## src/rtl/pep_batch_former_pkg.sv

```systemverilog
// Shared geometry defaults, derived widths and types for the PBS batch former.
package pep_batch_former_pkg;

    localparam int DEF_TOTAL_PBS_NB   = 32;
    localparam int DEF_BATCH_PBS_NB   = 16;
    localparam int DEF_TOTAL_BATCH_NB = 1;
    localparam int DEF_TIMEOUT_CYCLES = 64;

    localparam int PID_W = $clog2(DEF_TOTAL_PBS_NB);
    localparam int CNT_W = $clog2(DEF_BATCH_PBS_NB + 1);

    typedef logic [PID_W-1:0]            pid_t;
    typedef logic [DEF_TOTAL_PBS_NB-1:0] pid_mask_t;

    typedef enum logic [1:0] {
        ST_IDLE,
        ST_FILL,
        ST_ISSUE
    } state_e;

endpackage

```

## src/rtl/pep_batch_former_if.sv

```systemverilog
// Request, batch-command and pid-release signals between the batch former and its neighbours.
interface pep_batch_former_if #(
    parameter int TOTAL_PBS_NB = 32,
    parameter int BATCH_PBS_NB = 16
);
    localparam int PID_W  = $clog2(TOTAL_PBS_NB);
    localparam int CNT_W  = $clog2(BATCH_PBS_NB + 1);
    localparam int FCNT_W = $clog2(TOTAL_PBS_NB + 1);

    logic                    in_vld;
    logic                    in_rdy;
    logic [PID_W-1:0]        in_pid;
    logic                    flush;
    logic                    bcmd_vld;
    logic                    bcmd_rdy;
    logic [TOTAL_PBS_NB-1:0] bcmd_pid_mask;
    logic [CNT_W-1:0]        bcmd_pbs_nb;
    logic                    bdone;
    logic                    free_vld;
    logic [PID_W-1:0]        free_pid;
    logic [FCNT_W-1:0]       free_cnt;

    modport master (
        output in_vld, flush, bcmd_rdy, bdone, free_vld, free_pid,
        input  in_rdy, in_pid, bcmd_vld, bcmd_pid_mask, bcmd_pbs_nb, free_cnt
    );

    modport slave (
        input  in_vld, flush, bcmd_rdy, bdone, free_vld, free_pid,
        output in_rdy, in_pid, bcmd_vld, bcmd_pid_mask, bcmd_pbs_nb, free_cnt
    );

endinterface

```

## src/rtl/pep_batch_former_pid_pool.sv

```systemverilog
// Free-pid pool: lowest-free priority allocation, release, and registered free count.
module pep_batch_former_pid_pool
    import pep_batch_former_pkg::*;
#(
    parameter int TOTAL_PBS_NB = DEF_TOTAL_PBS_NB
) (
    input  logic                              clk,
    input  logic                              s_rst,
    input  logic                              alloc_i,
    input  logic                              free_vld_i,
    input  logic [$clog2(TOTAL_PBS_NB)-1:0]   free_pid_i,
    output logic [$clog2(TOTAL_PBS_NB)-1:0]   alloc_pid_o,
    output logic [$clog2(TOTAL_PBS_NB+1)-1:0] free_cnt_o,
    output logic                              empty_next_o
);
    localparam int P_W    = $clog2(TOTAL_PBS_NB);
    localparam int FCNT_W = $clog2(TOTAL_PBS_NB + 1);

    logic [TOTAL_PBS_NB-1:0] free_mask_q, free_mask_d;
    logic [FCNT_W-1:0]       free_cnt_q, free_cnt_d;
    logic                    release_ok;

    // A release of a pid that is already free is dropped so the count cannot drift.
    assign release_ok = free_vld_i & ~free_mask_q[free_pid_i];

    always_comb begin
        alloc_pid_o = '0;
        for (int i = TOTAL_PBS_NB - 1; i >= 0; i--) begin
            if (free_mask_q[i]) alloc_pid_o = P_W'(i);
        end
    end

    genvar gi;
    for (gi = 0; gi < TOTAL_PBS_NB; gi++) begin : g_mask
        assign free_mask_d[gi] = (free_mask_q[gi] & ~(alloc_i && (alloc_pid_o == P_W'(gi))))
                               | (release_ok && (free_pid_i == P_W'(gi)));
    end

    assign free_cnt_d   = free_cnt_q - FCNT_W'(alloc_i) + FCNT_W'(release_ok);
    assign empty_next_o = (free_cnt_d == '0);
    assign free_cnt_o   = free_cnt_q;

    always_ff @(posedge clk) begin
        if (s_rst) begin
            free_mask_q <= '1;
            free_cnt_q  <= FCNT_W'(TOTAL_PBS_NB);
        end else begin
            free_mask_q <= free_mask_d;
            free_cnt_q  <= free_cnt_d;
        end
    end

    always_ff @(posedge clk) begin
        if (!s_rst && free_vld_i) begin
            assert (!free_mask_q[free_pid_i]) else $error("pid pool: release of already-free pid");
        end
        if (!s_rst && alloc_i) begin
            assert (free_cnt_q != '0) else $error("pid pool: allocation from empty pool");
        end
    end

endmodule

```

## src/rtl/pep_batch_former.sv

```systemverilog
// Groups allocated pids into batches and issues each as a pid mask, bounded by batches in flight.
module pep_batch_former
    import pep_batch_former_pkg::*;
#(
    parameter int TOTAL_PBS_NB   = DEF_TOTAL_PBS_NB,
    parameter int BATCH_PBS_NB   = DEF_BATCH_PBS_NB,
    parameter int TOTAL_BATCH_NB = DEF_TOTAL_BATCH_NB,
    parameter int TIMEOUT_CYCLES = DEF_TIMEOUT_CYCLES
) (
    input  logic              clk,
    input  logic              s_rst,
    pep_batch_former_if.slave pep_if
);
    localparam int P_W   = $clog2(TOTAL_PBS_NB);
    localparam int C_W   = $clog2(BATCH_PBS_NB + 1);
    localparam int IF_W  = $clog2(TOTAL_BATCH_NB + 1);
    localparam int TMR_W = (TIMEOUT_CYCLES < 2) ? 1 : $clog2(TIMEOUT_CYCLES);
    localparam logic [C_W-1:0]   BATCH_C  = C_W'(BATCH_PBS_NB);
    localparam logic [IF_W-1:0]  INFL_MAX = IF_W'(TOTAL_BATCH_NB);
    localparam logic [TMR_W-1:0] TMR_LAST = TMR_W'((TIMEOUT_CYCLES == 0) ? 0 : TIMEOUT_CYCLES - 1);

    state_e                  state_q, state_d;
    logic [C_W-1:0]          count_q, count_d, count_post;
    logic [TOTAL_PBS_NB-1:0] mask_q, mask_d, mask_post, pid_onehot;
    logic [TMR_W-1:0]        timer_q, timer_d, timer_post;
    logic [IF_W-1:0]         inflight_q, inflight_d;
    logic                    in_rdy, accept, bcmd_vld, hs, bdone_ok, close, empty_next;
    logic [P_W-1:0]          alloc_pid;

    pep_batch_former_pid_pool #(
        .TOTAL_PBS_NB (TOTAL_PBS_NB)
    ) u_pool (
        .clk          (clk),
        .s_rst        (s_rst),
        .alloc_i      (accept),
        .free_vld_i   (pep_if.free_vld),
        .free_pid_i   (pep_if.free_pid),
        .alloc_pid_o  (alloc_pid),
        .free_cnt_o   (pep_if.free_cnt),
        .empty_next_o (empty_next)
    );

    genvar gi;
    for (gi = 0; gi < TOTAL_PBS_NB; gi++) begin : g_onehot
        assign pid_onehot[gi] = (alloc_pid == P_W'(gi));
    end

    assign in_rdy   = (state_q != ST_ISSUE) && (pep_if.free_cnt != '0) && (count_q < BATCH_C);
    assign accept   = pep_if.in_vld && in_rdy;
    assign bcmd_vld = (state_q == ST_ISSUE) && (inflight_q < INFL_MAX);
    assign hs       = bcmd_vld && pep_if.bcmd_rdy;
    assign bdone_ok = pep_if.bdone && (inflight_q != '0);

    // Close is judged on the state as it will be after this cycle's accept.
    assign count_post = count_q + C_W'(accept);
    assign mask_post  = accept ? (mask_q | pid_onehot) : mask_q;
    assign timer_post = accept ? '0 : timer_q;
    assign close      = (count_post == BATCH_C) || empty_next || pep_if.flush
                     || ((TIMEOUT_CYCLES != 0) && (timer_post == TMR_LAST));

    always_comb begin
        state_d    = state_q;
        count_d    = count_q;
        mask_d     = mask_q;
        timer_d    = '0;
        inflight_d = inflight_q + IF_W'(hs) - IF_W'(bdone_ok);
        case (state_q)
            ST_IDLE, ST_FILL: begin
                count_d = count_post;
                mask_d  = mask_post;
                if (count_post != '0) state_d = close ? ST_ISSUE : ST_FILL;
            end
            ST_ISSUE: begin
                if (hs) begin
                    state_d = ST_IDLE;
                    count_d = '0;
                    mask_d  = '0;
                end
            end
            default: state_d = ST_IDLE;
        endcase
        if ((state_q == ST_FILL) && (state_d == ST_FILL) && !accept && (timer_q != '1)) begin
            timer_d = timer_q + 1'b1;
        end else if ((state_q == ST_FILL) && (state_d == ST_FILL) && !accept) begin
            timer_d = timer_q;
        end
    end

    always_ff @(posedge clk) begin
        if (s_rst) begin
            state_q    <= ST_IDLE;
            count_q    <= '0;
            mask_q     <= '0;
            timer_q    <= '0;
            inflight_q <= '0;
        end else begin
            state_q    <= state_d;
            count_q    <= count_d;
            mask_q     <= mask_d;
            timer_q    <= timer_d;
            inflight_q <= inflight_d;
        end
    end

    always_ff @(posedge clk) begin
        if (!s_rst && pep_if.bdone) begin
            assert (inflight_q != '0) else $error("batch former: bdone with no batch in flight");
        end
    end

    assign pep_if.in_rdy        = in_rdy;
    assign pep_if.in_pid        = alloc_pid;
    assign pep_if.bcmd_vld      = bcmd_vld;
    assign pep_if.bcmd_pid_mask = mask_q;
    assign pep_if.bcmd_pbs_nb   = count_q;

endmodule

```

## src/flat_wrapper.sv

```systemverilog
// flat-port wrapper written by rule: the top's interface ports become plain ports
module pep_batch_former_flat import pep_batch_former_pkg::*;
#(
    parameter int TOTAL_PBS_NB   = DEF_TOTAL_PBS_NB,
    parameter int BATCH_PBS_NB   = DEF_BATCH_PBS_NB,
    parameter int TOTAL_BATCH_NB = DEF_TOTAL_BATCH_NB,
    parameter int TIMEOUT_CYCLES = DEF_TIMEOUT_CYCLES
)
  (clk, s_rst, pep_if_in_vld, pep_if_flush, pep_if_bcmd_rdy, pep_if_bdone, pep_if_free_vld, pep_if_free_pid, pep_if_in_rdy, pep_if_in_pid, pep_if_bcmd_vld, pep_if_bcmd_pid_mask, pep_if_bcmd_pbs_nb, pep_if_free_cnt);
  pep_batch_former_if #(.TOTAL_PBS_NB(TOTAL_PBS_NB), .BATCH_PBS_NB(BATCH_PBS_NB)) pep_if_i ();
  input  logic clk;
  input  logic s_rst;
  input wire logic [$bits(pep_if_i.in_vld)-1:0] pep_if_in_vld;
  input wire logic [$bits(pep_if_i.flush)-1:0] pep_if_flush;
  input wire logic [$bits(pep_if_i.bcmd_rdy)-1:0] pep_if_bcmd_rdy;
  input wire logic [$bits(pep_if_i.bdone)-1:0] pep_if_bdone;
  input wire logic [$bits(pep_if_i.free_vld)-1:0] pep_if_free_vld;
  input wire logic [$bits(pep_if_i.free_pid)-1:0] pep_if_free_pid;
  output wire logic [$bits(pep_if_i.in_rdy)-1:0] pep_if_in_rdy;
  output wire logic [$bits(pep_if_i.in_pid)-1:0] pep_if_in_pid;
  output wire logic [$bits(pep_if_i.bcmd_vld)-1:0] pep_if_bcmd_vld;
  output wire logic [$bits(pep_if_i.bcmd_pid_mask)-1:0] pep_if_bcmd_pid_mask;
  output wire logic [$bits(pep_if_i.bcmd_pbs_nb)-1:0] pep_if_bcmd_pbs_nb;
  output wire logic [$bits(pep_if_i.free_cnt)-1:0] pep_if_free_cnt;
  assign pep_if_i.in_vld = pep_if_in_vld;
  assign pep_if_i.flush = pep_if_flush;
  assign pep_if_i.bcmd_rdy = pep_if_bcmd_rdy;
  assign pep_if_i.bdone = pep_if_bdone;
  assign pep_if_i.free_vld = pep_if_free_vld;
  assign pep_if_i.free_pid = pep_if_free_pid;
  assign pep_if_in_rdy = pep_if_i.in_rdy;
  assign pep_if_in_pid = pep_if_i.in_pid;
  assign pep_if_bcmd_vld = pep_if_i.bcmd_vld;
  assign pep_if_bcmd_pid_mask = pep_if_i.bcmd_pid_mask;
  assign pep_if_bcmd_pbs_nb = pep_if_i.bcmd_pbs_nb;
  assign pep_if_free_cnt = pep_if_i.free_cnt;
  pep_batch_former #(.TOTAL_PBS_NB(TOTAL_PBS_NB), .BATCH_PBS_NB(BATCH_PBS_NB), .TOTAL_BATCH_NB(TOTAL_BATCH_NB), .TIMEOUT_CYCLES(TIMEOUT_CYCLES)) u_core (.clk(clk), .s_rst(s_rst), .pep_if(pep_if_i));
endmodule
```

## config.mk

```make
export PLATFORM = ihp-sg13g2
export DESIGN_NAME = pep_batch_former_flat
export DESIGN_NICKNAME = d
export VERILOG_FILES = /design/src/rtl/pep_batch_former_pkg.sv /design/src/rtl/pep_batch_former_if.sv /design/src/rtl/pep_batch_former_pid_pool.sv /design/src/rtl/pep_batch_former.sv /design/src/flat_wrapper.sv
export SDC_FILE = /design/constraint.sdc
export NUM_CORES = 1
export LEC_CHECK = 0
export BUFFER_PORTS_ARGS = -buffer_cell sg13g2_buf_2
export CAP_MARGIN = 10
export CELL_PAD_IN_SITES_DETAIL_PLACEMENT = 2
export CELL_PAD_IN_SITES_GLOBAL_PLACEMENT = 2
export CORE_MARGIN = 24
export CORE_UTILIZATION = 39
export DETAILED_ROUTE_END_ITERATION = 7
export PLACE_DENSITY = 0.92
export SYNTH_ARGS = -nofsm -noshare
export SYNTH_HDL_FRONTEND = slang
export SYNTH_HIERARCHICAL = 1
export SYNTH_SLANG_ARGS = --single-unit
```

## constraint.sdc

```tcl
create_clock -name clk -period 2.3 [get_ports clk]
set_input_delay 0.23 -clock clk [delete_from_list [all_inputs] [get_ports clk]]
set_output_delay 0.23 -clock clk [all_outputs]
set_load 0.05 [all_outputs]
```

# Word level (Yosys, flattened, before mapping)

Cells that the tools add are included.

Input bits: 12
Logic and storage cells: 320
Bits in registers: 84

Equality and inequality tests: 72
$lt $le $gt $ge: 3
Reductions and logical operators: 87
Add/subtract/negate cells: 6
Muxes and demuxes: 46
Bitwise operators: 99

Operators by type and width:

| kind                                                        | number |
|---|---|
| equality test 5 bit (second input constant)                 | 33 |
| 2-to-1 mux 5 bit                                            | 33 |
| equality test 5 x 4 -> 1 bit (second input constant)        | 16 |
| logical AND 1 bit                                           | 73 |
| 2-to-1 mux 32 bit                                           | 2 |
| one-hot mux 32 bit (2 select lines)                         | 1 |
| equality test 5 x 3 -> 1 bit (second input constant)        | 8 |
| bitwise AND 1 bit                                           | 33 |
| NOT 1 bit                                                   | 33 |
| bitwise OR 1 bit                                            | 32 |
| bitwise OR 32 bit                                           | 1 |
| equality test 5 x 2 -> 1 bit (second input constant)        | 4 |
| 2-to-1 mux 6 bit                                            | 3 |
| equality test 5 x 1 -> 1 bit (second input constant)        | 2 |
| logical NOT 5 bit                                           | 2 |
| one-hot mux 5 bit (2 select lines)                          | 1 |
| adder 6 x 1 -> 6 bit                                        | 1 |
| adder 6 x 1 -> 6 bit (second input constant)                | 1 |
| equality test 6 bit (second input constant)                 | 1 |
| logical NOT 6 bit                                           | 1 |
| less-than comparator 5 x 6 -> 1 bit (second input constant) | 1 |
| 2-to-1 mux 2 bit                                            | 3 |
| inequality test 6 bit (second input constant)               | 1 |
| nonzero test 6 bit                                          | 1 |
| 21 further kinds                                            | 26 |

# Longest topological paths before layout

Gate-level depths: netlist of the first run.

Word-level depth: 37
Depth in mapped cells: 14
Depth with buffers taken out: 12

# Hierarchy

The synthesis of the first run kept the hierarchy.

By module, submodules not included:

| module                    | seq. area each (µm²) | cells an instance | times used | area each (µm²) |
|---|---|---|---|---|
| pep_batch_former_pid_pool | 1,861.6              | 331               | 1          | 4,931.3 |
| pep_batch_former          | 2,253.5              | 222               | 1          | 3,821.1 |

# Worst setup path after synthesis of the first run

OpenSTA, ideal clock, no wires.

Kind: reg2reg
From: register u_core.u_pool.free_cnt_q[3], in the netlist u_core/u_pool/free_cnt_o[3]
To: register u_core.timer_q[1]
Library setup time: 138 ps
Setup slack: 231 ps
Arrival time: 1,930 ps
Period minus slack after synthesis: 2,069 ps
Cell stages (with the launch flop): 15
Cells stage by stage: dfrbpq_1 -> nor2_1 -> a221oi_1 -> buf_8 -> inv_1 -> and3_1 -> nand3_1 -> nor2_1 -> nand2_1 -> o21ai_1 -> or2_1 -> nor4_1 -> a221oi_1 -> buf_2 -> nor4_1

Cells in the longest elaborated chain, start to end: 18
Elaborated cells between the ends (all ways): 25
Classes of those cells: add/sub (3); eq/ne (4); mux (5); reduce/logical (13)

Ends and longest elaborated chain:

| what                                                                              | RTL line                                       | source |
|---|---|---|
| start: declaration                                                                | pep_batch_former_pid_pool.sv:20                | `logic [FCNT_W-1:0] free_cnt_q, free_cnt_d;` |
| start signal: assignment                                                          | pep_batch_former_pid_pool.sv:46                | `free_cnt_q <= FCNT_W'(TOTAL_PBS_NB);` |
| start signal: assignment                                                          | pep_batch_former_pid_pool.sv:49                | `free_cnt_q <= free_cnt_d;` |
| nonzero test 6 bit *                                                              | pep_batch_former.sv:48                         | `assign in_rdy = (state_q != ST_ISSUE) && (pep_if.free_cnt != '0) && (count_q < BATCH_C);` |
| logical AND 1 bit * (2 in series)                                                 | pep_batch_former.sv:48                         |  |
| logical AND 1 bit *                                                               | pep_batch_former.sv:49                         | `assign accept = pep_if.in_vld && in_rdy;` |
| via u_core.accept                                                                 | pep_batch_former.sv:27                         | `logic in_rdy, accept, bcmd_vld, hs, bdone_ok, close, empty_next;` |
| subtractor 6 x 1 -> 6 bit *                                                       | pep_batch_former_pid_pool.sv:39                | `assign free_cnt_d = free_cnt_q - FCNT_W'(alloc_i) + FCNT_W'(release_ok);` |
| adder 6 x 1 -> 6 bit *                                                            | pep_batch_former_pid_pool.sv:39                |  |
| logical NOT 6 bit *                                                               | pep_batch_former_pid_pool.sv:40                | `assign empty_next_o = (free_cnt_d == '0);` |
| via u_core.empty_next                                                             | pep_batch_former.sv:27                         |  |
| logical OR 1 bit * (2 in series)                                                  | pep_batch_former.sv:58                         | `assign close = (count_post == BATCH_C) \|\| empty_next \|\| pep_if.flush` |
| logical OR 1 bit *                                                                | pep_batch_former.sv:59                         | `\|\| ((TIMEOUT_CYCLES != 0) && (timer_post == TMR_LAST));` |
| 2-to-1 mux 2 bit * (2 in series)                                                  | pep_batch_former.sv:71                         | `if (count_post != '0) state_d = close ? ST_ISSUE : ST_FILL;` |
| one-hot mux 2 bit (2 select lines) *                                              | pep_batch_former.sv:67                         | `case (state_q)` |
| equality test 2 x 1 -> 1 bit *                                                    | pep_batch_former.sv:82, pep_batch_former.sv:84 |  |
| logical AND 1 bit * (2 in series)                                                 | pep_batch_former.sv:82, pep_batch_former.sv:84 |  |
| logical AND 1 bit                                                                 | pep_batch_former.sv:82                         | `if ((state_q == ST_FILL) && (state_d == ST_FILL) && !accept && (timer_q != '1)) begin` |
| inequality test 2 bit (no source line) / 2-to-1 mux 6 bit (equally long branches) | --                                             |  |
| end signal: assignment                                                            | pep_batch_former.sv:100                        | `timer_q <= timer_d;` |
| end: declaration                                                                  | pep_batch_former.sv:25                         | `logic [TMR_W-1:0] timer_q, timer_d, timer_post;` |

The timed path passes the listed nets; every way through them passes the cells marked *.
A chain may end at the register's enable or synchronous reset.

# Worst setup path after layout of the first run

From: register u_core.u_pool.free_cnt_q[3], in the netlist u_core/u_pool/free_cnt_o[3]
To: register u_core.timer_q[2]

The elaborated chain is that of the path after synthesis.

==> metrics.log, run 1 <==
INFO  metric numCtsBuffers = 17
INFO  metric total_instance_count_after_detailed_placement = 704
INFO  metric diodes = 0
INFO  metric total_leakage_power = 716 nW
INFO  metric synth_area = 8750 µm²
INFO  metric placement_rows = 38
INFO  metric place_hpwl = 17500 µm
INFO  metric layout-area-overhead-vs-synth = 22.5%
INFO  metric drt_pre_antenna_iters = 5
INFO  metric cts_setup_buffers = 0
INFO  metric avgRoutedWirePerCell = 32.1 µm
INFO  metric regToRegEndpoint = u_core/timer_q[2]
INFO  metric cts-root-to-sink-buffers = 2
INFO  metric seq_area_frac_synth = 0.470
INFO  metric postRouteAntennaNets = 0
INFO  metric worst_skew_pair.late_latency = 0.30 ns
INFO  metric max_freq = 486 MHz
INFO  metric dominantRegCellSynth = sg13g2_dfrbpq_1
INFO  metric r2r_setup_slack = 0.24 ns
INFO  metric vdd_drop_max = 10500 µV
INFO  metric multi_input_area = 4150 µm²
INFO  metric maximum_number_of_pins_on_one_net_before_global_route_repair = 17
INFO  metric power_per_cell_area = 408 nW/µm²
INFO  metric cts_hold_repair.buffers = 0
INFO  metric synthCells = 553
INFO  metric violations = max-fanout violations
INFO  metric grt_first_pass_wirelength = 36500 µm
INFO  metric max-cap-violations = 0
INFO  metric layout_setup_ws = 0.244 ns
INFO  metric wire_length_reported_by_the_detailed_router = 23500 µm
INFO  metric drive_above_1_share = 0.131
INFO  metric status = finished, violations left
INFO  metric nWellTaps = 0
INFO  metric maxSlewViolCount = 0
INFO  metric worstPathCellList = nor2_1 -> a221oi_1 -> buf_2 -> buf_2 -> nor3_1 -> o21ai_1 -> nor2b_1 -> o21ai_1 -> or2_1 -> nor4_1 -> a221oi_1 -> buf_2 -> nor4_1
INFO  metric floorplan.io_pins = 62
INFO  metric initial_antenna_violation_count = 0
INFO  metric syn-mean-instance-area = 15.8 µm²
INFO  metric r2r-start = u_core/u_pool/free_cnt_o[3]
INFO  metric synth-seq-cells = 84
INFO  metric synth_cell_type_count = 38
INFO  metric detailedRoute.firstIterationViolations = 261
INFO  metric final_hold_viol_count = 0
INFO  metric timing.critical_path.to_type = register
INFO  metric timing.setup.tns = 0 ns
INFO  metric vias_per_cell = 6.43
INFO  metric metal2_length = 12900 µm
INFO  metric layout.area.seq = 4120 µm²
INFO  metric numClockSinks = 84
INFO  metric worstSetupPathType = register to register
INFO  metric wl_metal3 = 9750 µm
INFO  metric power = 0.00438 W
INFO  metric hold_end = u_core/inflight_q
INFO  metric dp_slack = -0.00857 ns
INFO  metric timing.critical_path.slowest_stage_cell = sg13g2_dfrbpq_1
INFO  metric ff2ff_path_depth = 13
INFO  metric timing.critical_path.mode_cell = sg13g2_buf_2
INFO  metric metal4_length = 876 µm
INFO  metric floorplan.die.height = 198 µm
INFO  metric final_nets = 735
INFO  metric stdcell_count = 733
INFO  metric grt_pass1_vias = 5009
INFO  metric fillers = 1387
INFO  metric worst_hold_startpoint = pep_if_bdone
INFO  metric clkSlewWorstSetupHoldPaths = 0.03 ns
INFO  metric via_count = 4713
INFO  metric max_stage_delay = 0.25 ns
INFO  metric post-route-min-period = 2.06 ns
INFO  metric holdCritPathClass = input pin to register
INFO  metric grt_setup_unrepaired = no
INFO  metric pins_over_their_fanout_limit = 1
INFO  metric fp.coreArea = 21500 µm²
INFO  metric setup.worst_path.start_class = register
INFO  metric clock_tree_from_tritoncts = built
INFO  metric port_buffers = 61
INFO  metric globalRouteTotalUtil = 0.0816
INFO  metric worst-endpoint-arrival = 2.19 ns
INFO  metric cts.root.buffer_cell = sg13g2_buf_8
INFO  metric layout_worst_path_cycle_share = 0.894
INFO  metric worst_slew_margin_rel = 0.828
INFO  metric timing_worst_slew_pin_value = 0.431 ns
INFO  metric gpl.final_weighted_congestion = 0.529
INFO  metric die_w = 198 µm
INFO  metric grt-ovfl-total = 0
INFO  metric post-route-drc-count = 0
INFO  metric layout.cells.most_common_list = sg13g2_dfrbpq_1, sg13g2_tiehi, sg13g2_o21ai_1
INFO  metric floorplan.initialDensity = 0.407
INFO  metric yosysWarnings = 5
INFO  metric largest_fanout_of_any_net_on_the_critical_path = 8
INFO  metric setup-violations-final = 0
INFO  metric finalClockSkew = 0.00695 ns
INFO  metric cp.required = 2.44 ns
INFO  metric die-area = 39100 µm²
INFO  metric cts-htree-levels = 4
INFO  metric finalCoreUtilization = 0.499
INFO  metric min_path_cells = 3
flip-flops by register name, indices dropped and copies added, names as in the netlist:
name                         count
u_core/timer_q                   6
u_core/u_pool/free_cnt_o         6
u_core/state_q                   2
u_core/pep_if.bcmd_pid_mask     32
u_core/pep_if.bcmd_pbs_nb        5
u_core/inflight_q                1
u_core/u_pool/free_mask_q       32
routing by layer:
layer / vias to the layer above / part of all wire / global-route usage
Metal4: 0 / 0.037 / 0.00193
Metal3: 130 / 0.41 / 0.119
Metal1: 2302 / - / -
Metal2: 2281 / 0.55 / 0.216
Metal5: - / 0 / 0
cells by family (layout without fill, tap and decap cells):
family,count (synthesis),count (layout),share of synthesized area
buffers and inverters,67,165,0.0543
muxes,19,19,0.0562
AOI/OAI and AO/OA,146,146,0.171
and+or+nand+nor,229,229,0.237
DFF,84,84,0.470
xor gates and xnor gates,6,6,0.00995
other,2,84,0.00166
Yosys cell counts (4+ instances only):
| master | number | area [µm²] |
|---|---|---|
| sg13g2_nor2b_1 | 11 | 99.8 |
| sg13g2_o21ai_1 | 77 | 699 |
| sg13g2_nor3_2 | 5 | 81.6 |
| sg13g2_nor2_1 | 34 | 247 |
| sg13g2_a21o_1 | 6 | 76.2 |
| sg13g2_xnor2_1 | 5 | 72.6 |
| sg13g2_buf_1 | 15 | 109 |
| sg13g2_nand4_1 | 5 | 54.4 |
| sg13g2_or2_1 | 10 | 90.7 |
| sg13g2_mux4_1 | 7 | 267 |
| sg13g2_nand2_1 | 51 | 370 |
| sg13g2_a21oi_1 | 32 | 290 |
| sg13g2_nor4_1 | 11 | 120 |
| sg13g2_inv_1 | 46 | 250 |
| sg13g2_nand3_1 | 19 | 172 |
| sg13g2_dfrbpq_1 | 84 | 4120 |
| sg13g2_a221oi_1 | 24 | 348 |
| sg13g2_nand3b_1 | 6 | 76.2 |
| sg13g2_nor3_1 | 28 | 254 |
| sg13g2_and3_1 | 6 | 76.2 |
| sg13g2_mux2_1 | 8 | 145 |
| sg13g2_nand2b_1 | 24 | 218 |
| sg13g2_mux2_2 | 4 | 79.8 |
| sg13g2_a22oi_1 | 6 | 65.1 |
| sg13g2_and2_1 | 11 | 99.8 |
where the power goes:
group	switching (W)	total [W]	internal [W]
Combinational	0.000488	0.000732	0.000244
Clock	0.000499	0.00156	0.00106
Sequential	0.0000754	0.00209	0.00202
stage by stage:
step	hold WS (ns)	cell area (µm²)
final	0.164	10700
after global routing	0.150	10700
after CTS	0.137	10700
after detailed placement	0.278	9900
after global placement	0.271	9900
after floorplan	0.283	9350
how the worst max path moves through the flow:
stage / from / endpoint / slack [ns] / depth (start not counted)
floorplan: u_core/u_pool/free_cnt_o[3] / u_core/timer_q[1] / 0.23 / 14
global placement: pep_if_free_pid[0] / u_core/state_q[1] / 0.11 / 13
detailed placement: pep_if_free_pid[0] / u_core/timer_q[2] / -0.009 / 14
CTS: u_core/u_pool/free_cnt_o[3] / u_core/timer_q[2] / 0.12 / 13
global route: u_core/u_pool/free_cnt_o[5] / u_core/state_q[1] / 0.06 / 13
finish: u_core/u_pool/free_cnt_o[3] / u_core/timer_q[2] / 0.24 / 13
critical path: cells and delay by family, from the launching register on:
kind	cells	cell delay [ns]
flops	1	0.25
simple gates	6	0.77
compound gates	4	0.43
buf+inv	3	0.46
layout make-up:
type                            count  area share
Clock buffer                       17      0.0699
Clock inverter                     12     0.00609
Inverter                           46      0.0233
Multi-Input combinational cell    400       0.387
Sequential cell                    84       0.384
Tie cell                           84      0.0568
Timing Repair Buffer               90      0.0734
timing repair:
item	CTS	global route
hold endpoints to repair	0	0
resized for setup	0	3
endpoints found under the setup margin	0	6
No activity file was read; power rests on OpenSTA's default activity.
==> inputs of run 2 (changes only) <==
clock period = 2.35 ns   (was 2.3 ns; I/O delays follow)
==> run 2 against run 1 <==
The run still ends with max-fanout violations unresolved. Sequential share of layout area is essentially flat. Critical path depth is the same. Flip-flop and latch count is the same. Setup slack lost 0.075 ns. Sequential power is essentially flat. Register-to-register slack lost 0.08 ns. Clock power is essentially flat. Die area is the same. Clock-buffer cell count is the same. Combinational power shrank 1%. Maximum frequency shrank 5.7%.
==> metrics.log, run 2 (synthesis results as in run 1) <==
INFO  metric status = finished, violations left
INFO  metric violations = max-fanout violations
INFO  metric layout.cells.most_common_list = sg13g2_dfrbpq_1, sg13g2_tiehi, sg13g2_o21ai_1
INFO  metric postRouteAntennaNets = 0
INFO  metric wire_length_reported_by_the_detailed_router = 24600 µm
INFO  metric cp.required = 2.54 ns
INFO  metric vdd_drop_max = 6780 µV
INFO  metric r2r-start = u_core/u_pool/free_cnt_o[2]
INFO  metric max-cap-violations = 0
INFO  metric clkSlewWorstSetupHoldPaths = 0.03 ns
INFO  metric worst-endpoint-arrival = 2.37 ns
INFO  metric floorplan.initialDensity = 0.407
INFO  metric avgRoutedWirePerCell = 33.6 µm
INFO  metric finalCoreUtilization = 0.498
INFO  metric cts.root.buffer_cell = sg13g2_buf_8
INFO  metric maxSlewViolCount = 0
INFO  metric drive_above_1_share = 0.128
INFO  metric ff2ff_path_depth = 13
INFO  metric cts-htree-levels = 4
INFO  metric grtUsagemetal3 = 0.121
INFO  metric grt_first_pass_wirelength = 38000 µm
INFO  metric pins_over_their_fanout_limit = 1
INFO  metric total_leakage_power = 711 nW
INFO  metric globalRouteTotalUtil = 0.0862
INFO  metric die_w = 198 µm
INFO  metric worst_hold_slack = 0.158 ns
INFO  metric maximum_number_of_pins_on_one_net_before_global_route_repair = 17
INFO  metric setup.worst_path.end = u_core/state_q[1]
INFO  metric via_count = 4679
INFO  metric timing.setup.tns = 0 ns
INFO  metric initial_antenna_violation_count = 0
INFO  metric numCtsBuffers = 17
INFO  metric layout-area-overhead-vs-synth = 22.5%
INFO  metric largest_fanout_of_any_net_on_the_critical_path = 8
INFO  metric max_freq = 458 MHz
INFO  metric globalRoute.busiestLayer = Metal2
INFO  metric port_buffers = 61
INFO  metric power_per_cell_area = 403 nW/µm²
INFO  metric grt_use_metal2 = 0.237
INFO  metric layout_worst_path_cycle_share = 0.928
INFO  metric numClockSinks = 84
INFO  metric placement_rows = 38
INFO  metric holdCritPathClass = input pin to register
INFO  metric timing_worst_slew_pin_value = 0.415 ns
INFO  metric vias_per_cell = 6.37
INFO  metric setup-violations-final = 0
INFO  metric floorplan.die.height = 198 µm
INFO  metric final_hold_viol_count = 0
INFO  metric setup.worst_path.start_class = register
INFO  metric grt_setup_unrepaired = no
INFO  metric worst_setup_path_startpoint = u_core/u_pool/free_cnt_o[2]
INFO  metric gr-usage-metal4 = 0.000680
INFO  metric fp.coreArea = 21500 µm²
INFO  metric detailedRoute.firstIterationViolations = 256
INFO  metric power = 0.00432 W
INFO  metric drt_pre_antenna_iters = 4
INFO  metric grt-ovfl-total = 0
INFO  metric worst_slew_margin_rel = 0.834
INFO  metric gpl.final_weighted_congestion = 0.526
INFO  metric worst_skew_pair.late_latency = 0.31 ns
INFO  metric floorplan.io_pins = 62
INFO  metric grt_pass1_vias = 5037
INFO  metric timing.critical_path.to_type = register
INFO  metric place_hpwl = 17800 µm
INFO  metric diodes = 0
INFO  metric die-area = 39100 µm²
INFO  metric regToRegEndpoint = u_core/state_q[1]
INFO  metric post-route-min-period = 2.18 ns
INFO  metric finalClockSkew = 0.0171 ns
INFO  metric cts-root-to-sink-buffers = 2
INFO  metric clock_tree_from_tritoncts = built
INFO  metric nWellTaps = 0
INFO  metric worstSetupPathType = register to register
INFO  metric final_nets = 736
INFO  metric post-route-drc-count = 0
INFO  metric r2r_setup_slack = 0.17 ns
[run 2: metal layers]
metal   share of wire  up-vias  wire (µm)
Metal4          0.026        2        640
Metal5         0.0012        -         30
Metal3           0.40      101       9780
Metal2           0.58     2274      14200
Metal1              -     2302          -
[run 2: critical path, stage by stage, from the launching register on]
cell and delay, ns:
sg13g2_dfrbpq_1 0.24, sg13g2_nor4_2 0.22, sg13g2_a221oi_1 0.15, sg13g2_inv_1 0.15, sg13g2_and3_1 0.19, sg13g2_nand3_1 0.13, sg13g2_nor2_1 0.12, sg13g2_nand2_1 0.09
sg13g2_o21ai_1 0.10, sg13g2_or2_1 0.12, sg13g2_a21oi_1 0.04, sg13g2_a221oi_1 0.18, sg13g2_buf_1 0.20, sg13g2_a21o_1 0.15
[run 2: worst min path at each step]
stage,slack (ns),cells after the start,start,endpoint
after floorplan,0.29,2,u_core/inflight_q,u_core/inflight_q
after global placement,0.27,2,u_core/pep_if.bcmd_pid_mask[13],u_core/pep_if.bcmd_pid_mask[13]
after detailed placement,0.28,2,u_core/pep_if.bcmd_pid_mask[5],u_core/pep_if.bcmd_pid_mask[5]
after CTS,0.15,3,pep_if_bdone,u_core/inflight_q
after global routing,0.12,3,pep_if_bdone,u_core/inflight_q
final,0.16,3,pep_if_bdone,u_core/inflight_q
[run 2: timing repair]
item	CTS	global route
setup buffers	0	0
gates resized for setup	0	2
endpoints found under the setup margin	0	2
hold buffers	0	0
[run 2: area by class of cell]
| type | instances | area, µm² |
|---|---|---|
| Timing Repair Buffer | 91 | 782 |
| Tie cell | 84 | 610 |
| Fill cell | 1405 | 10800 |
| Clock inverter | 12 | 65.3 |
| Clock buffer | 17 | 749 |
| Sequential cell | 84 | 4120 |
| Multi-Input combinational cell | 400 | 4150 |
| Inverter | 46 | 250 |
[run 2: through the flow]
stage	instances	setup slack [ns]	cell area [µm²]
after floorplan	635	0.281	9350
after global placement	705	0.151	9900
after detailed placement	705	0.000150	9900
after CTS	734	0.0944	10700
after global routing	734	0.0524	10700
final	734	0.169	10700
[run 2: power by group]
part           internal (W)  switching (W)
Combinational      0.000236       0.000489
Clock               0.00103       0.000503
Sequential          0.00197      0.0000816
Total               0.00324        0.00107
==> inputs of run 3 (changes only) <==
REMOVE_ABC_BUFFERS = 1   (was not set)
==> run 3 against run 2 <==
The run still ends with max-fanout violations unresolved. Combinational power hardly changed. Setup slack got worse by 0.023 ns. Clock-buffer cell count unchanged. Clock power hardly changed. Core utilization grew 0.23 points. Routed wire length decreased by 3.9%. Worst hold slack improved by 0.0022 ns. Register-to-register slack worse by 0.02 ns.
==> metrics.log, run 3 (synthesis results as in run 1) <==
INFO  metric gpl.final_weighted_congestion = 0.526
INFO  metric numClockSinks = 84
INFO  metric timing.setup.tns = 0 ns
INFO  metric floorplan.io_pins = 62
INFO  metric ff2ff_path_depth = 11
INFO  metric worst_slew_margin_rel = 0.808
INFO  metric max_freq = 454 MHz
INFO  metric cts.root.buffer_cell = sg13g2_buf_8
INFO  metric worst_path_dominant_cell_family = simple AND/OR/NAND/NOR gates
INFO  metric avgRoutedWirePerCell = 32.0 µm
INFO  metric die-area = 39100 µm²
INFO  metric place_hpwl = 17600 µm
INFO  metric timing.critical_path.buf_inv = 1
INFO  metric largest_fanout_of_any_net_on_the_critical_path = 8
INFO  metric maxSlewViolCount = 0
INFO  metric worstSetupPathType = register to register
INFO  metric pins_over_their_fanout_limit = 1
INFO  metric clkSlewWorstSetupHoldPaths = 0.03 ns
INFO  metric worst_skew_pair.late_latency = 0.30 ns
INFO  metric status = finished, violations left
INFO  metric violations = max-fanout violations
INFO  metric worst-endpoint-arrival = 2.36 ns
INFO  metric layout.area.seq = 4120 µm²
INFO  metric setup.worst_path.end = u_core/timer_q[1]
INFO  metric final_hold_viol_count = 0
INFO  metric diodes = 0
INFO  metric fillers = 1419
INFO  metric floorplan.initialDensity = 0.407
INFO  metric die_w = 198 µm
INFO  metric metal2_length = 13800 µm
INFO  metric cts-root-to-sink-buffers = 2
INFO  metric initial_antenna_violation_count = 0
INFO  metric setup.worst_path.start_class = register
INFO  metric grt_first_pass_wirelength = 36300 µm
INFO  metric post-route-drc-count = 0
INFO  metric r2r_setup_slack = 0.15 ns
INFO  metric layout_worst_path_cycle_share = 0.938
INFO  metric clock_tree_from_tritoncts = built
INFO  metric worstPathCellList = mux4_1 -> a221oi_1 -> nand3_1 -> o21ai_1 -> nor2b_1 -> o21ai_1 -> or2_1 -> nor4_1 -> a221oi_1 -> buf_1 -> nor4_1
INFO  metric post-route-cell-area = 10800 µm²
INFO  metric numCtsBuffers = 17
INFO  metric fp.coreArea = 21500 µm²
INFO  metric wl_metal3 = 9590 µm
INFO  metric drive_above_1_share = 0.130
INFO  metric total_leakage_power = 706 nW
INFO  metric globalRouteTotalUtil = 0.0814
INFO  metric timing.critical_path.to_type = register
INFO  metric grt-ovfl-total = 0
INFO  metric metal4_length = 305 µm
INFO  metric total_instance_count_after_detailed_placement = 704
INFO  metric vdd_drop_max = 14800 µV
INFO  metric postRouteAntennaNets = 0
INFO  metric timing.critical_path.slowest_stage_cell = sg13g2_dfrbpq_1
INFO  metric stdcell_count = 739
INFO  metric final_nets = 741
INFO  metric layout-area-overhead-vs-synth = 23.0%
INFO  metric crit_cells = 11
INFO  metric grt_pass1_vias = 5013
INFO  metric multi_input_area = 4160 µm²
INFO  metric setup-violations-final = 0
INFO  metric via_count = 4623
INFO  metric wire_length_reported_by_the_detailed_router = 23700 µm
INFO  metric max_stage_delay = 0.25 ns
INFO  metric max-cap-violations = 0
INFO  metric timing_worst_slew_pin_value = 0.482 ns
INFO  metric holdCritPathClass = input pin to register
INFO  metric cts_hold_repair.buffers = 0
INFO  metric cts-htree-levels = 4
INFO  metric power_per_cell_area = 400 nW/µm²
INFO  metric finalClockSkew = 0.00586 ns
INFO  metric cp.required = 2.51 ns
INFO  metric placed_cell_area = 9900 µm²
INFO  metric maximum_number_of_pins_on_one_net_before_global_route_repair = 17
INFO  metric drt_pre_antenna_iters = 5
INFO  metric worst_setup_path_startpoint = u_core/u_pool/free_mask_q[30]
INFO  metric nWellTaps = 0
INFO  metric worst_hold_slack = 0.160 ns
INFO  metric vias_per_cell = 6.26
INFO  metric placement_rows = 38
INFO  metric port_buffers = 61
INFO  metric top_layer = Metal4
INFO  metric r2r-start = u_core/u_pool/free_mask_q[30]
INFO  metric post-route-min-period = 2.20 ns
INFO  metric layout.cells.most_common_list = sg13g2_dfrbpq_1, sg13g2_tiehi, sg13g2_o21ai_1
INFO  metric detailedRoute.firstIterationViolations = 258
INFO  metric regToRegEndpoint = u_core/timer_q[1]
INFO  metric floorplan.die.height = 198 µm
[run 3: worst min-delay path by stage]
stage / from / to / slack, ns / depth (start not counted)
2_1_floorplan: s_rst / u_core/u_pool/free_cnt_o[1] / 0.28 / 1
3_5_place_dp: u_core/pep_if.bcmd_pid_mask[12] / u_core/pep_if.bcmd_pid_mask[12] / 0.28 / 2
4_1_cts: pep_if_bdone / u_core/inflight_q / 0.14 / 3
3_3_place_gp: u_core/pep_if.bcmd_pid_mask[20] / u_core/pep_if.bcmd_pid_mask[20] / 0.27 / 2
6_report: pep_if_bdone / u_core/inflight_q / 0.16 / 3
5_1_grt: pep_if_bdone / u_core/inflight_q / 0.15 / 3
[run 3: layer usage]
metal / track usage / vias to the layer above
Metal1: - / 2314
Metal2: 0.215 / 2234
Metal3: 0.121 / 75
Metal4: 0.000227 / 0
Metal5: 0 / -
[run 3: metrics by stage]
stage / util / setup slack (ns) / power (W)
6_report: 0.501 / 0.146 / 0.00430
5_1_grt: 0.501 / -0.0410 / 0.00446
4_1_cts: 0.498 / 0.0941 / 0.00431
3_5_place_dp: 0.460 / 0.0214 / 0.00277
3_3_place_gp: 0.460 / 0.166 / 0.00273
2_1_floorplan: - / 0.0294 / 0.00256
[run 3: worst min-delay path, stage by stage]
cell             delay (ns)
sg13g2_buf_2           0.05
sg13g2_nand2b_1        0.07
sg13g2_a21oi_1         0.06
[run 3: what timing repair did]
item | 4_1_cts | 5_1_grt
setup buffers | 0 | 6
resized for setup | 0 | 3
endpoints found under the setup margin | 0 | 8
[run 3: area by class of cell]
| cell class | count | share of cell area |
|---|---|---|
| clock buffers | 17 | 0.0696 |
| clock inverters | 12 | 0.00607 |
| inverters | 46 | 0.0234 |
| multi-input cells | 400 | 0.386 |
| flip-flops and latches | 84 | 0.382 |
| tie cells | 84 | 0.0566 |
| repair buffers | 96 | 0.0760 |
[run 3: power by group]
part | total [W] | switching [W] | internal, W
Combinational | 0.000724 | 0.000482 | 0.000242
Sequential | 0.00206 | 0.0000824 | 0.00197
Clock | 0.00152 | 0.000489 | 0.00103
Total | 0.00430 | 0.00105 | 0.00325
